**src/rtl/alu_pkg.sv**
```systemverilog
// Shared ALU definitions: opcode constants, issue FSM encoding and the command record.
// No logic and no latency; the command record is 37 bits wide.
package alu_pkg;

  localparam logic [3:0] OP_NOP = 4'b0000;
  localparam logic [3:0] OP_MUL = 4'b1111;

  localparam int CMD_W = 37;

  typedef struct packed {
    logic [3:0]  opcode;
    logic [15:0] opx;
    logic [15:0] opy;
    logic        cin;
  } cmd_t;

  typedef enum logic [1:0] {
    ST_IDLE = 2'd0,
    ST_WAIT = 2'd1,
    ST_DONE = 2'd2
  } state_t;

endpackage

```
**src/rtl/alu_cmd_fifo.sv**
```systemverilog
// Generic synchronous FIFO: a push is visible at the head one cycle later; push is dropped when full.
// The caller sees backpressure through full; pop is ignored when empty.
module alu_cmd_fifo #(
  parameter int DEPTH = 4,
  parameter int WIDTH = 37
) (
  input  logic                   clk,
  input  logic                   rst,
  input  logic                   push_vld,
  input  logic [WIDTH-1:0]       push_dat,
  input  logic                   pop_vld,
  output logic [WIDTH-1:0]       pop_dat,
  output logic                   empty,
  output logic                   full,
  output logic [$clog2(DEPTH):0] fill
);

  localparam int AW = $clog2(DEPTH);

  logic [WIDTH-1:0] mem [DEPTH];
  logic [AW-1:0]    wr_ptr;
  logic [AW-1:0]    rd_ptr;
  logic [AW:0]      count;
  logic             do_push;
  logic             do_pop;

  assign empty   = (count == '0);
  assign full    = (count == (AW+1)'(DEPTH));
  assign fill    = count;
  assign do_push = push_vld && !full;
  assign do_pop  = pop_vld && !empty;
  assign pop_dat = mem[rd_ptr];

  // Pointers wrap naturally because DEPTH is a power of two.
  always_ff @(posedge clk or negedge rst) begin
    if (!rst) begin
      wr_ptr <= '0;
      rd_ptr <= '0;
      count  <= '0;
    end else begin
      if (do_push) wr_ptr <= wr_ptr + 1'b1;
      if (do_pop)  rd_ptr <= rd_ptr + 1'b1;
      case ({do_push, do_pop})
        2'b10:   count <= count + 1'b1;
        2'b01:   count <= count - 1'b1;
        default: count <= count;
      endcase
    end
  end

  always_ff @(posedge clk) begin
    if (do_push) mem[wr_ptr] <= push_dat;
  end

endmodule

```
**src/rtl/alu_issue_ctrl.sv**
```systemverilog
// Buffers ALU commands, drives each onto alu_top for ALU_LAT/MUL_LAT cycles, returns ar/mult/sta.
// Idle-to-result latency LAT+1 cycles; cmd_ready = !full, result held until res_ready.
module alu_issue_ctrl
  import alu_pkg::*;
#(
  parameter int          DEPTH      = 4,
  parameter int          ALU_LAT    = 2,
  parameter int          MUL_LAT    = 18,
  parameter logic [3:0]  MUL_OPCODE = OP_MUL
) (
  input  logic                   clk,
  input  logic                   rst,
  input  logic                   cmd_valid,
  output logic                   cmd_ready,
  input  logic [3:0]             cmd_opcode,
  input  logic [15:0]            cmd_opx,
  input  logic [15:0]            cmd_opy,
  input  logic                   cmd_cin,
  output logic [3:0]             alu_opcode,
  output logic [15:0]            alu_opx,
  output logic [15:0]            alu_opy,
  output logic                   alu_cin,
  input  logic [15:0]            alu_ar,
  input  logic [31:0]            alu_mult,
  input  logic [3:0]             alu_sta,
  output logic                   res_valid,
  input  logic                   res_ready,
  output logic [15:0]            res_ar,
  output logic [31:0]            res_mult,
  output logic [3:0]             res_sta,
  output logic [3:0]             res_opcode,
  output logic [$clog2(DEPTH):0] fill,
  output logic                   busy
);

  localparam int LAT_MAX = (MUL_LAT > ALU_LAT) ? MUL_LAT : ALU_LAT;
  localparam int CNT_W   = $clog2(LAT_MAX + 1);
  localparam logic [CNT_W-1:0] CNT_ALU = CNT_W'(ALU_LAT - 1);
  localparam logic [CNT_W-1:0] CNT_MUL = CNT_W'(MUL_LAT - 1);

  state_t           state;
  state_t           state_nxt;
  logic [CNT_W-1:0] cnt;
  logic [CNT_W-1:0] cnt_nxt;
  cmd_t             push_dat;
  cmd_t             pop_dat;
  logic             fifo_empty;
  logic             fifo_full;
  logic             pop;
  logic             capture;

  assign push_dat  = '{opcode: cmd_opcode, opx: cmd_opx, opy: cmd_opy, cin: cmd_cin};
  assign cmd_ready = !fifo_full;
  assign busy      = (state != ST_IDLE);
  assign res_valid = (state == ST_DONE);

  alu_cmd_fifo #(
    .DEPTH (DEPTH),
    .WIDTH (CMD_W)
  ) u_fifo (
    .clk      (clk),
    .rst      (rst),
    .push_vld (cmd_valid),
    .push_dat (push_dat),
    .pop_vld  (pop),
    .pop_dat  (pop_dat),
    .empty    (fifo_empty),
    .full     (fifo_full),
    .fill     (fill)
  );

  always_ff @(posedge clk or negedge rst) begin
    if (!rst) begin
      state <= ST_IDLE;
      cnt   <= '0;
    end else begin
      state <= state_nxt;
      cnt   <= cnt_nxt;
    end
  end

  always_comb begin
    state_nxt = state;
    cnt_nxt   = cnt;
    pop       = 1'b0;
    capture   = 1'b0;
    case (state)
      ST_IDLE: begin
        if (!fifo_empty) begin
          pop       = 1'b1;
          cnt_nxt   = (pop_dat.opcode == MUL_OPCODE) ? CNT_MUL : CNT_ALU;
          state_nxt = ST_WAIT;
        end
      end
      ST_WAIT: begin
        if (cnt != '0) begin
          cnt_nxt = cnt - 1'b1;
        end else begin
          capture   = 1'b1;
          state_nxt = ST_DONE;
        end
      end
      ST_DONE: begin
        if (res_ready) state_nxt = ST_IDLE;
      end
      default: state_nxt = ST_IDLE;
    endcase
  end

  // Operands stay on the bus after capture; only the opcode drops to NOP.
  always_ff @(posedge clk or negedge rst) begin
    if (!rst) begin
      alu_opcode <= '0;
      alu_opx    <= '0;
      alu_opy    <= '0;
      alu_cin    <= 1'b0;
      res_ar     <= '0;
      res_mult   <= '0;
      res_sta    <= '0;
      res_opcode <= '0;
    end else begin
      if (pop) begin
        alu_opcode <= pop_dat.opcode;
        alu_opx    <= pop_dat.opx;
        alu_opy    <= pop_dat.opy;
        alu_cin    <= pop_dat.cin;
      end else if (capture) begin
        alu_opcode <= OP_NOP;
      end
      if (capture) begin
        res_ar     <= alu_ar;
        res_mult   <= alu_mult;
        res_sta    <= alu_sta;
        res_opcode <= alu_opcode;
      end
    end
  end

endmodule

```
**config.mk**
```make
export PLATFORM = ihp-sg13g2
export DESIGN_NAME = alu_issue_ctrl
export DESIGN_NICKNAME = d
export VERILOG_FILES = /design/src/rtl/alu_pkg.sv /design/src/rtl/alu_cmd_fifo.sv /design/src/rtl/alu_issue_ctrl.sv
export SDC_FILE = /design/constraint.sdc
export NUM_CORES = 1
export LEC_CHECK = 0
export ABC_CLOCK_PERIOD_IN_PS = 1150
export BUFFER_PORTS_ARGS = -buffer_cell sg13g2_buf_1
export CORE_AREA = 25 25 214 217
export DETAILED_ROUTE_END_ITERATION = 7
export DIE_AREA = 0 0 239 242
export GPL_TIMING_DRIVEN = 0
export PLACE_DENSITY = 0.93
export SLEW_MARGIN = 30
export SYNTH_ARGS = -nofsm -noshare
export SYNTH_HDL_FRONTEND = slang
export SYNTH_SLANG_ARGS = --single-unit
```
**constraint.sdc**
```tcl
create_clock -name clk -period 1.15 [get_ports clk]
set_input_delay 0.1725 -clock clk [delete_from_list [all_inputs] [get_ports clk]]
set_output_delay 0.1725 -clock clk [all_outputs]
set_load 0.01 [all_outputs]
```
# Yosys cells after proc, flatten, opt, wreduce, memory -nomap -nowiden

Memory sizes are Yosys's and may differ from the RTL's.
Index checks and enable logic that the tools add are counted.

Memories kept: 1
Latch bits: 0
Word-level logic and storage cells: 59
ROM bits: 0
Output and inout bits: 99
Bits in registers: 107
Bits in writable memories: 148

Memories:

| memory     | words | bits a word | read ports | clocked after Yosys merged registers in | wr ports | line               | RTL |
|---|---|---|---|---|---|---|---|
| u_fifo.mem | 4     | 37          | 1          | 0                                       | 1        | alu_cmd_fifo.sv:20 | `logic [WIDTH-1:0] mem [DEPTH];` |

Div/mod/pow operators: 0
Reductions and logical operators: 13
Mux-type cells: 17
Shifts and indexed selects: 0
Bitwise operators: 0
Order comparisons: 0
$add $sub $neg: 5
$mul: 0
Equal/unequal tests: 10

Operators by type and width:

| operator            | number |
|---|---|
| $mux 5              | 3 |
| $pmux 5 s2          | 1 |
| $mux 4              | 2 |
| $reduce_bool 2->1   | 4 |
| $mux 1              | 6 |
| $mux 2              | 3 |
| $ne 2x2->1 const B  | 3 |
| $pmux 2 s3          | 1 |
| $pmux 3 s2          | 1 |
| $reduce_and 3->1    | 2 |
| $reduce_bool 5->1   | 1 |
| $sub 5x1->5 const B | 1 |
| $add 2x1->2 const B | 2 |
| $eq 2x1->1 const B  | 2 |
| $eq 2x2->1 const B  | 2 |
| $eq 4x4->1 const B  | 1 |
| $add 3x1->3 const B | 1 |
| $eq 3x3->1 const B  | 1 |
| $logic_not 3->1     | 1 |
| $sub 3x1->3 const B | 1 |
| $logic_and 1x1->1   | 2 |
| $logic_not 1->1     | 2 |
| $logic_not 2->1     | 1 |
| $ne 2x1->1 const B  | 1 |

# Longest topological paths before layout

Gate-level depths: netlist of run 1.

Depth in word-level cells: 6
Gate-level depth with buffers: 7
Gate-level depth less buffers: 5

# Hierarchy

Synthesis of run 1 repeated with hierarchy kept, for this count alone.

Cell total of the unflattened synthesis: 658
Area, all modules: 19,907.6 um^2

By module, submodules not included:

| module         | cells an instance | area an instance (um^2) | instances |
|---|---|---|---|
| alu_cmd_fifo   | 410               | 12,838.7                | 1 |
| alu_issue_ctrl | 248               | 7,068.9                 | 1 |

# Least setup slack after synthesis of run 1

Ideal clock, no wire load.

Path kind: reg2reg
From: register u_fifo.count[0], in the netlist u_fifo.fill[0]
To: memory u_fifo.mem[0][16]
Library setup time: 0.122 ns
Data required time: 1.028 ns
Buffers on the path: 2
Cell stages (with the launch flop): 7
Clock period less this slack: 1.063 ns
Path slack: 0.087 ns
Arrival time: 0.941 ns
Cell sequence: dfrbpq_1 -> or2_1 -> o21ai_1 -> nor3_2 -> buf_8 -> buf_4 -> mux2_1

Word-level cells in the longest chain between the ends: 5

Ends and longest elaborated chain:

| what                         | line               | RTL |
|---|---|---|
| start: declaration           | alu_cmd_fifo.sv:23 | `logic [AW:0] count;` |
| start signal: assignment     | alu_cmd_fifo.sv:44 | `2'b10: count <= count + 1'b1;` |
| start signal: assignment     | alu_cmd_fifo.sv:45 | `2'b01: count <= count - 1'b1;` |
| start signal: assignment     | alu_cmd_fifo.sv:46 | `default: count <= count;` |
| $eq 3x3->1                   | alu_cmd_fifo.sv:28 | `assign full = (count == (AW+1)'(DEPTH));` |
| $logic_not 1->1              | alu_cmd_fifo.sv:30 | `assign do_push = push_vld && !full;` |
| $logic_and 1x1->1            | alu_cmd_fifo.sv:30 |  |
| $mux 1                       | alu_cmd_fifo.sv:52 | `if (do_push) mem[wr_ptr] <= push_dat;` |
| $mux 1 (not written as such) | alu_cmd_fifo.sv:52 |  |
| end: declaration             | alu_cmd_fifo.sv:20 |  |

Every way passes these cells.

# Final worst setup path of run 1

From: register state[1]
To: register res_ar[10]

Word-level cells in the longest chain between the ends: 2

Ends and longest elaborated chain:

| what                     | line                  | RTL |
|---|---|---|
| start: declaration       | alu_issue_ctrl.sv:41  | `state_t state;` |
| start signal: assignment | alu_issue_ctrl.sv:77  | `state <= state_nxt;` |
| $eq 2x1->1               | alu_issue_ctrl.sv:87  | `case (state)` |
| $mux 1                   | alu_issue_ctrl.sv:87  |  |
| end signal: assignment   | alu_issue_ctrl.sv:131 | `res_ar <= alu_ar;` |
| end: declaration         | alu_issue_ctrl.sv:28  | `output logic [15:0] res_ar,` |

Every way passes these cells.
A chain may end at the register's enable or synchronous reset.

==> results_dict.tcl, run 1 <==
set metrics [dict create \
    status "complete, no violations" \
    clockBufferDepth 3 \
    overflow 0 \
    r2r_cells 7 \
    cp.required_ns 1.30 \
    seq_power_share 0.501 \
    switching_share 0.221 \
    taps 0 \
    reg2reg_to "res_ar[10]" \
    arrival_ns 1.30 \
    antenna_found_initial 0 \
    yosys_warnings 1 \
    yosys.area.top_type "dfrbpq_1" \
    vias_per_cell 5.84 \
    rr_startpoint "state[1]" \
    synth_simple_gate_area_frac 0.0198 \
    nNetsFinal 1225 \
    wl_metal4_um 611 \
    post-route-worst-setup-slack_ns 0.00486 \
    grt_usage 0.0898 \
    synth_cell_type_count 33 \
    rows 50 \
    fp.dieH_um 242 \
    grt_pass1_wl_um 58800 \
    dpl_worst_slack_ns -0.773 \
    regToRegSetupSlack_ns 0.005 \
    cp-end-kind "flip-flop" \
    detail_route.first_pass.iterations 4 \
    remaining_drc_errors 0 \
    top_layer "Metal4" \
    ys_ff_latch 255 \
    die_width_um 239 \
    cp_max_fo 8 \
    synth.top_cell.area_share 0.631 \
    syn_area_per_cell_um2 30.5 \
    min-delay-path-class "in2reg" \
    wirelength_um 39900 \
    clock_latency_ns 0.29 \
    io_buffers 191 \
    synth_top_flop_cell "dfrbpq_1" \
    drtIter0Drc 278 \
    switchingPower_mw 8.77 \
    maxCapViolations 0 \
    finalCritPeriodShare 0.996 \
    cts.sinks 255 \
    startpoint "state[1]" \
    pwr-share-clk 0.178 \
    relSlewSlack 0.880 \
    synth_area_mm2 0.0198 \
    hold_viol 0 \
    clkSlewWorstSetupHoldPaths_ns 0.03 \
    io_pins 192 \
    final.setup_skew_ns 0.00690 \
    cts_root_buf "buf_8" \
    start_util 0.556 \
    cts_buffers 41 \
    insertedDiodeCount 0 \
    gp_congestion 0.610 \
    max_freq_mhz 873 \
    wl_metal3_um 17900 \
    setup_viol_count_final 0 \
    leakage_nw 856 \
    fin_crit_ns 1.15 \
    powerDensity_mw_per_mm2 1520 \
    syn_inst 648 \
    area_growth_pct 32.1 \
    path_class "reg2reg" \
    synth_compound_area_frac 0.0116 \
    synth.area.top_cells "dfrbpq_1, mux2_1, mux4_1" \
    cts_hold_buf 0 \
    die_area_mm2 0.0578 \
    synth_xor_area_frac 0.00367 \
    rsz0062_at_grt "yes" \
    wl_metal2_um 21400 \
    p_int_mw 31.0 \
    core_mm2 0.0356 \
    layout-drive-gt1-share 0.134 \
    yosysMostFrequentCell "dfrbpq_1" \
    final_util 0.735 \
    synth_commonest_cells "dfrbpq_1, mux2_1, mux4_1" \
    crit_end "res_ar[10]" \
    wire_per_inst_um 35.3 \
    synth_comb_area_leader "multiplexers" \
    synth_seq_area_share 0.631 \
    cts_tree "done" \
    grt_max_degree 9 \
    vdd_drop_max_mv 15.0 \
    max_slew.worst_pin.slew_ns 0.302 \
    grt_pass1_vias 7194 \
    maxSlewViolCount 0 \
    power_frac_comb 0.321 \
    routed-via-count 6609 \
    crit_path_start_kind "flip-flop" \
    antenna_left 0 \
    synthMuxAreaShare 0.289 \
    dp_hpwl_um 29300 \
    htreeDepth 3 \
    drv_fanout 0 \
]
==> worst min-delay path by stage <==
stage                  start            end  cells past startpoint
2_1_floorplan            rst        alu_cin                      0
4_1_cts            alu_ar[3]      res_ar[3]                      2
6_report           alu_ar[3]      res_ar[3]                      2
5_1_grt            alu_ar[1]      res_ar[1]                      2
3_3_place_gp   alu_opcode[1]  alu_opcode[1]                      2
3_5_place_dp   alu_opcode[0]  alu_opcode[0]                      2
==> critical path, cell delays in order (launching register included) <==
cell	delay, ns
dfrbpq_2	0.19
nand2b_2	0.11
nor4_2	0.11
and2_1	0.13
buf_8	0.12
buf_16	0.09
buf_16	0.07
mux2_1	0.18
==> kinds of logic (layout without fill, tap and decap cells) <==
| family | Yosys count | count (layout) |
|---|---|---|
| DFF | 255 | 255 |
| muxes | 274 | 274 |
| xor gates and xnor gates | 5 | 5 |
| other | 1 | 148 |
| AOI/OAI and AO/OA | 22 | 22 |
| and+or+nand+nor | 43 | 43 |
| buffers and inverters | 48 | 384 |
==> sequential cells by signal, summed over array words and instances, names as in the netlist, 3 cells and up <==
name / flops
cnt: 5
u_fifo.mem: 148
res_mult: 32
alu_opx: 16
res_ar: 16
alu_opy: 16
res_opcode: 4
alu_opcode: 4
u_fifo.fill: 3
res_sta: 4
==> layout make-up <==
| type | count | area, µm² |
|---|---|---|
| clock buffers | 41 | 1660 |
| tie cells | 148 | 1070 |
| repair buffers | 295 | 3270 |
| clock inverters | 1 | 5.44 |
| inverters | 8 | 50.8 |
| multi-input cells | 344 | 6420 |
| fillers | 1298 | 9430 |
| flip-flops and latches | 255 | 12500 |
| plain buffers | 39 | 1140 |
==> power groups by stage <==
stage	clock network [mW]	logic, mW	registers [mW]
after global routing	7.45	13.6	20.3
after CTS	7.13	12.3	19.9
after floorplan	0	7.51	19.8
after detailed placement	0	10.7	19.9
after global placement	0	10.1	19.7
final	7.08	12.8	19.9
==> through the flow <==
stage	setup TNS [ns]	instance area (µm²)	instances	hold WS, ns	power [mW]
2_1_floorplan	0	20900	795	0.270	27.3
3_3_place_gp	-196.60	22200	986	0.292	29.9
3_5_place_dp	-102.32	22600	1039	0.305	30.7
4_1_cts	-0.389	25500	1109	0.0469	39.3
5_1_grt	-1.88	26100	1131	0.0407	41.3
6_report	0	26100	1131	0.0726	39.8
==> routing by layer <==
layer   up-vias  GRT usage
Metal2     3084      0.223
Metal4        0    0.00226
Metal5        -          0
Metal3       80      0.143
Metal1     3445          -
==> timing repair <==
action                                  CTS  global route
pin swaps                                10            12
setup buffers                            29            24
gates resized for setup                 136            32
gates cloned                              0             0
hold endpoints to repair                  0             0
endpoints found under the setup margin  231           206
==> placed cells by master (no fill, tap or decap), drive strengths merged <==
| cell type | n |
|---|---|
| buf | 375 |
| dfrbpq | 255 |
| mux2 | 237 |
| tiehi | 148 |
| mux4 | 37 |
| o21ai | 13 |
| nand2 | 13 |
| inv | 9 |
| nor2 | 7 |
| xnor2 | 5 |
| nand3 | 4 |
| nor3 | 4 |
| nand2b | 4 |
| nor2b | 3 |
| or2 | 3 |
| a221oi | 3 |
| a21oi | 3 |
| and2 | 2 |
| a21o | 2 |
| nor4 | 1 |
| a22oi | 1 |
| nand3b | 1 |
| nand4 | 1 |
(Power assumes the default switching activity.)
==> run 2: changes to the inputs <==
Settings changed: ABC_CLOCK_PERIOD_IN_PS 1150 to 1100, CORE_AREA 25 25 214 217 to 25 25 198 235, DIE_AREA 0 0 239 242 to 0 0 223 260, PLACE_DENSITY 0.93 to 0.92.
Clock period 1.15 ns to 1.1 ns, I/O delays scaled along.
==> run 2 against run 1 <==
  * Cell count barely moved
  * Clock skew rose by 0.0012 ns
  * Non-clock buffer count fell by 1
  * Register-to-register slack got worse by 0.10 ns
  * Highest routed layer unchanged
  * Clock power rose by 4.9%
  * Flip-flop and latch count did not move
  * Sequential power rose by 5%
  * Critical path type unchanged
  * Die area rose by 0.25%
  * Count of clock-buffer cells in the layout did not move
  * Combinational power rose by 11%
  * Hold slack got worse by 0.0085 ns
  * Largest cell class unchanged
  * Largest power group unchanged
  * The run now ends with negative setup slack unresolved
==> results_dict.tcl, run 2 (synthesized netlist as in run 1, its figures left out) <==
set metrics [dict create \
    fin_crit_ns 1.20 \
    max_slew.worst_pin.slew_ns 0.294 \
    reg2reg_to "u_fifo.mem[0][26]" \
    rr_startpoint "u_fifo.fill[0]" \
    overflow 0 \
    grt_pass1_wl_um 59500 \
    antenna_found_initial 0 \
    routed-via-count 6754 \
    antenna_left 0 \
    clkSlewWorstSetupHoldPaths_ns 0.03 \
    grt_usage 0.0917 \
    vdd_drop_max_mv 28.9 \
    cp_max_fo 8 \
    dp_hpwl_um 29400 \
    cp.required_ns 1.27 \
    nNetsFinal 1224 \
    final.fill_count 1237 \
    fp.dieH_um 260 \
    cp-end-kind "flip-flop" \
    final_util 0.742 \
    remaining_drc_errors 0 \
    io_pins 192 \
    relSlewSlack 0.883 \
    grt_pass1_vias 7271 \
    drtIter0Drc 327 \
    crit_path_start_kind "flip-flop" \
    final_cell_mix "dfrbpq_1, mux2_1, buf_1" \
    reg_top3 "u_fifo.mem (148), res_mult (32)" \
    violations "negative setup slack" \
    whs_path_depth 2 \
    cts.sinks 255 \
    rows 55 \
    clockBufferDepth 3 \
    status "complete, but fails checks" \
    taps 0 \
    io_buffers 191 \
    maxSlewViolCount 0 \
    htreeDepth 3 \
    grt_max_degree 11 \
    finalCritPeriodShare 1.09 \
    hp-start "alu_mult[26]" \
    vias_per_cell 5.98 \
    dpl_worst_slack_ns -0.835 \
    dp_cells 1036 \
    gp_congestion 0.587 \
    min-delay-path-class "in2reg" \
    arrival_ns 1.36 \
    core_mm2 0.0358 \
    wirelength_um 42100 \
    cts_buffers 41 \
    leakage_nw 866 \
    detail_route.first_pass.iterations 4 \
    hold_viol 0 \
    powerDensity_mw_per_mm2 1600 \
    maxCapViolations 0 \
    stdcell_count 1130 \
    r2r_cells 8 \
    die_area_mm2 0.0580 \
    setup_viol_count_final 146 \
    cts_hold_buf 0 \
    area_growth_pct 34.3 \
    drv_fanout 0 \
    largest_register_ffs 148 \
    regMostFlops "u_fifo.mem" \
    die_width_um 223 \
    setup_tns_ns -7.04 \
    path_class "reg2reg" \
    report.power.total_mw 42.5 \
    clock_latency_ns 0.29 \
    layout-drive-gt1-share 0.136 \
    cts_root_buf "buf_8" \
    insertedDiodeCount 0 \
    worstHoldEndpoint "res_mult[26]" \
    start_util 0.552 \
    cts_tree "done" \
    post-route-worst-setup-slack_ns -0.0973 \
    final.setup_skew_ns 0.00809 \
    regToRegSetupSlack_ns -0.1 \
    final_common_cell "dfrbpq_1" \
    rsz0062_at_grt "yes" \
    wire_per_inst_um 37.2 \
    max_freq_mhz 835 \
]
-- run 2: area by class of cell --
cell class / count / area, µm² / share of cell area
Buffer: 34 / 1070 / 0.0403
Clock buffer: 41 / 1660 / 0.0626
Clock inverter: 1 / 5.44 / 0.000205
Inverter: 8 / 50.8 / 0.00191
Multi-Input combinational cell: 344 / 6410 / 0.241
Sequential cell: 255 / 12500 / 0.470
Tie cell: 148 / 1070 / 0.0404
Timing Repair Buffer: 299 / 3800 / 0.143
-- run 2: metrics by stage --
step | area [µm²] | hold WS [ns]
floorplan | 20900 | 0.262
global placement | 22200 | 0.292
detailed placement | 22600 | 0.302
CTS | 26000 | 0.0538
global route | 26600 | 0.0422
finish | 26600 | 0.0641
-- run 2: worst max-delay path by stage --
stage | from | endpoint | slack (ns) | cells past startpoint
2_1_floorplan | u_fifo.fill[0] | u_fifo.mem[0][16] | 0.04 | 6
3_3_place_gp | rst | alu_opy[6] | -1.89 | 1
3_5_place_dp | u_fifo.rd_ptr[0] | alu_opx[5] | -0.84 | 7
4_1_cts | u_fifo.fill[2] | u_fifo.mem[1][26] | -0.07 | 8
5_1_grt | u_fifo.fill[0] | u_fifo.mem[0][31] | -0.14 | 8
6_report | u_fifo.fill[0] | u_fifo.mem[0][26] | -0.1 | 8
-- run 2: critical path, stage by stage, from the launching register on --
cell and delay [ns]:
dfrbpq_2 0.19, or2_1 0.13, o21ai_1 0.19, nor3_2 0.08
buf_8 0.09, buf_16 0.08, buf_16 0.08, buf_16 0.08
mux2_1 0.13
-- run 2: where the power goes --
part | total, mW | switching [mW] | internal (mW)
sequential | 20.9 | 1.77 | 19.1
clock | 7.43 | 2.61 | 4.82
combinational | 14.2 | 5.14 | 9.06
total | 42.5 | 9.51 | 33.0
-- run 2: what timing repair did --
action                                  in CTS  in global routing
setup buffers                               35                 23
resized for setup                          168                 47
endpoints found under the setup margin     249                234
pin swaps                                   13                  9
-- run 2: routing by layer --
metal | GRT usage | up-vias | routed length [µm]
Metal3 | 0.138 | 128 | 18100
Metal4 | 0.00163 | 0 | 978
Metal1 | - | 3453 | -
Metal2 | 0.236 | 3173 | 23000
Metal5 | 0 | - | 0
==> run 3: changes to the inputs <==
Settings changed: CORE_AREA 25 25 198 235 to 20 20 193 230, DIE_AREA 0 0 223 260 to 0 0 213 250.
==> run 3 against run 2 <==
  * The run still ends with negative setup slack unresolved
  * Power grew 1.5%
  * Count of clock-buffer cells in the layout is the same
  * Utilization grew 2.6 points
  * Die area shrank 8.2%
  * Cell area grew 1.9%
  * Clock power grew 0.5%
  * First-iteration DRC count grew 5.8%
  * Routed wire length shrank 1.8%
  * Critical path depth is the same
  * Register-to-register slack is essentially flat
  * Worst setup slack lost 0.0010 ns
  * Largest cell class unchanged
==> results_dict.tcl, run 3 (synthesized netlist as in run 1, its figures left out) <==
set metrics [dict create \
    nNetsFinal 1239 \
    max_freq_mhz 834 \
    insertedDiodeCount 0 \
    status "complete, but fails checks" \
    drv_fanout 0 \
    r2r_cells 8 \
    cp_max_fo 8 \
    multi_input_area_mm2 0.00642 \
    max_slew.worst_pin.slew_ns 0.290 \
    start_util 0.561 \
    final_cell_mix "dfrbpq_1, buf_1, mux2_1" \
    cts_buffers 41 \
    cts_hold_buf 0 \
    grt_usage 0.101 \
    leakage_nw 817 \
    grt_pass1_vias 7312 \
    fp.dieH_um 250 \
    min-delay-path-class "in2reg" \
    crit_path_start_kind "flip-flop" \
    arrival_ns 1.36 \
    taps 0 \
    final.setup_skew_ns 0.00654 \
    dp_hpwl_um 28600 \
    cts_root_buf "buf_8" \
    clkSlewWorstSetupHoldPaths_ns 0.03 \
    report.power.total_mw 43.1 \
    cts.sinks 255 \
    wire_per_inst_um 36.1 \
    cp-end-kind "flip-flop" \
    rows 54 \
    io_pins 192 \
    wirelength_um 41300 \
    final.fill_count 1149 \
    remaining_drc_errors 0 \
    die_width_um 213 \
    cts_tree "done" \
    dpl_worst_slack_ns -0.813 \
    powerDensity_mw_per_mm2 1590 \
    post-route-worst-setup-slack_ns -0.0983 \
    io_buffers 191 \
    detail_route.first_pass.iterations 4 \
    hold_viol 0 \
    layout-drive-gt1-share 0.148 \
    violations "negative setup slack" \
    clockBufferDepth 3 \
    final_util 0.768 \
    core_mm2 0.0353 \
    regMostFlops "u_fifo.mem" \
    setup_viol_count_final 153 \
    cp.required_ns 1.27 \
    placed_cell_area_mm2 0.0226 \
    maxCapViolations 0 \
    seqCellArea_mm2 0.0125 \
    area_growth_pct 36.8 \
    reg_top3 "u_fifo.mem (148), res_mult (32)" \
    gp_congestion 0.559 \
    finalInstanceArea_mm2 0.0271 \
    relSlewSlack 0.884 \
    die_area_mm2 0.0533 \
    overflow 0 \
    grt_pass1_wl_um 60000 \
    drtIter0Drc 346 \
    final_common_cell "dfrbpq_1" \
    fin_crit_ns 1.20 \
    routed-via-count 6831 \
    path_class "reg2reg" \
    grt_max_degree 9 \
    largest_register_ffs 148 \
    whs_path_depth 2 \
    clock_latency_ns 0.29 \
    vias_per_cell 5.97 \
    rsz0062_at_grt "yes" \
    htreeDepth 3 \
    antenna_left 0 \
    vdd_drop_max_mv 19.6 \
    antenna_found_initial 0 \
    maxSlewViolCount 0 \
    finalCritPeriodShare 1.09 \
]
==> run 3: power by group <==
part / total [mW] / switching [mW] / internal, mW
combinational: 14.8 / 5.15 / 9.60
clock: 7.47 / 2.65 / 4.82
sequential: 20.9 / 1.78 / 19.1
total: 43.1 / 9.58 / 33.5
==> run 3: timing repair <==
action / 4_1_cts / 5_1_grt
gates resized for setup: 174 / 56
pin swaps: 12 / 12
setup buffers: 48 / 26
setup endpoints to repair: 242 / 250
==> run 3: layout make-up <==
class                   count  share of cell area
repair buffers            313               0.153
clock inverters             1            0.000201
plain buffers              35              0.0442
multi-input cells         344               0.237
flip-flops and latches    255               0.462
tie cells                 148              0.0397
clock buffers              41              0.0615
inverters                   8             0.00201
==> run 3: stage by stage <==
stage          hold slack, ns  TNS, ns  instances
3_5_place_dp            0.303  -120.62       1039
3_3_place_gp            0.292  -208.62        986
5_1_grt                0.0354   -17.58       1145
4_1_cts                0.0456    -7.78       1126
6_report               0.0703    -5.71       1145
2_1_floorplan           0.262        0        795
==> run 3: final timing paths <==
kind	startpoint	end	slack [ns]
max reg2reg	u_fifo.fill[0]	u_fifo.mem[1][33]	-0.1
min in group asynchronous	rst	res_mult[12]	0.42
min reg2reg	alu_opcode[0]	alu_opcode[0]	0.31
max in group asynchronous	rst	alu_opcode[1]	0.08
min	alu_mult[28]	res_mult[28]	0.07
max	u_fifo.fill[0]	u_fifo.mem[1][33]	-0.1
==> run 3: critical path, cell delays in order (launching register included) <==
cell and delay [ns]:
dfrbpq_2 0.20, nor2_2 0.05, a21oi_2 0.13, nand3b_1 0.19, buf_8 0.13, buf_16 0.08
buf_16 0.07, buf_16 0.08, mux2_1 0.14
==> run 3: per-layer routing <==
metal   track usage  wire length [µm]  up-vias
Metal2        0.265             23100     3257
Metal4      0.00134               543        0
Metal1            -                 -     3483
Metal3        0.151             17700       91
Metal5            0                 0        -
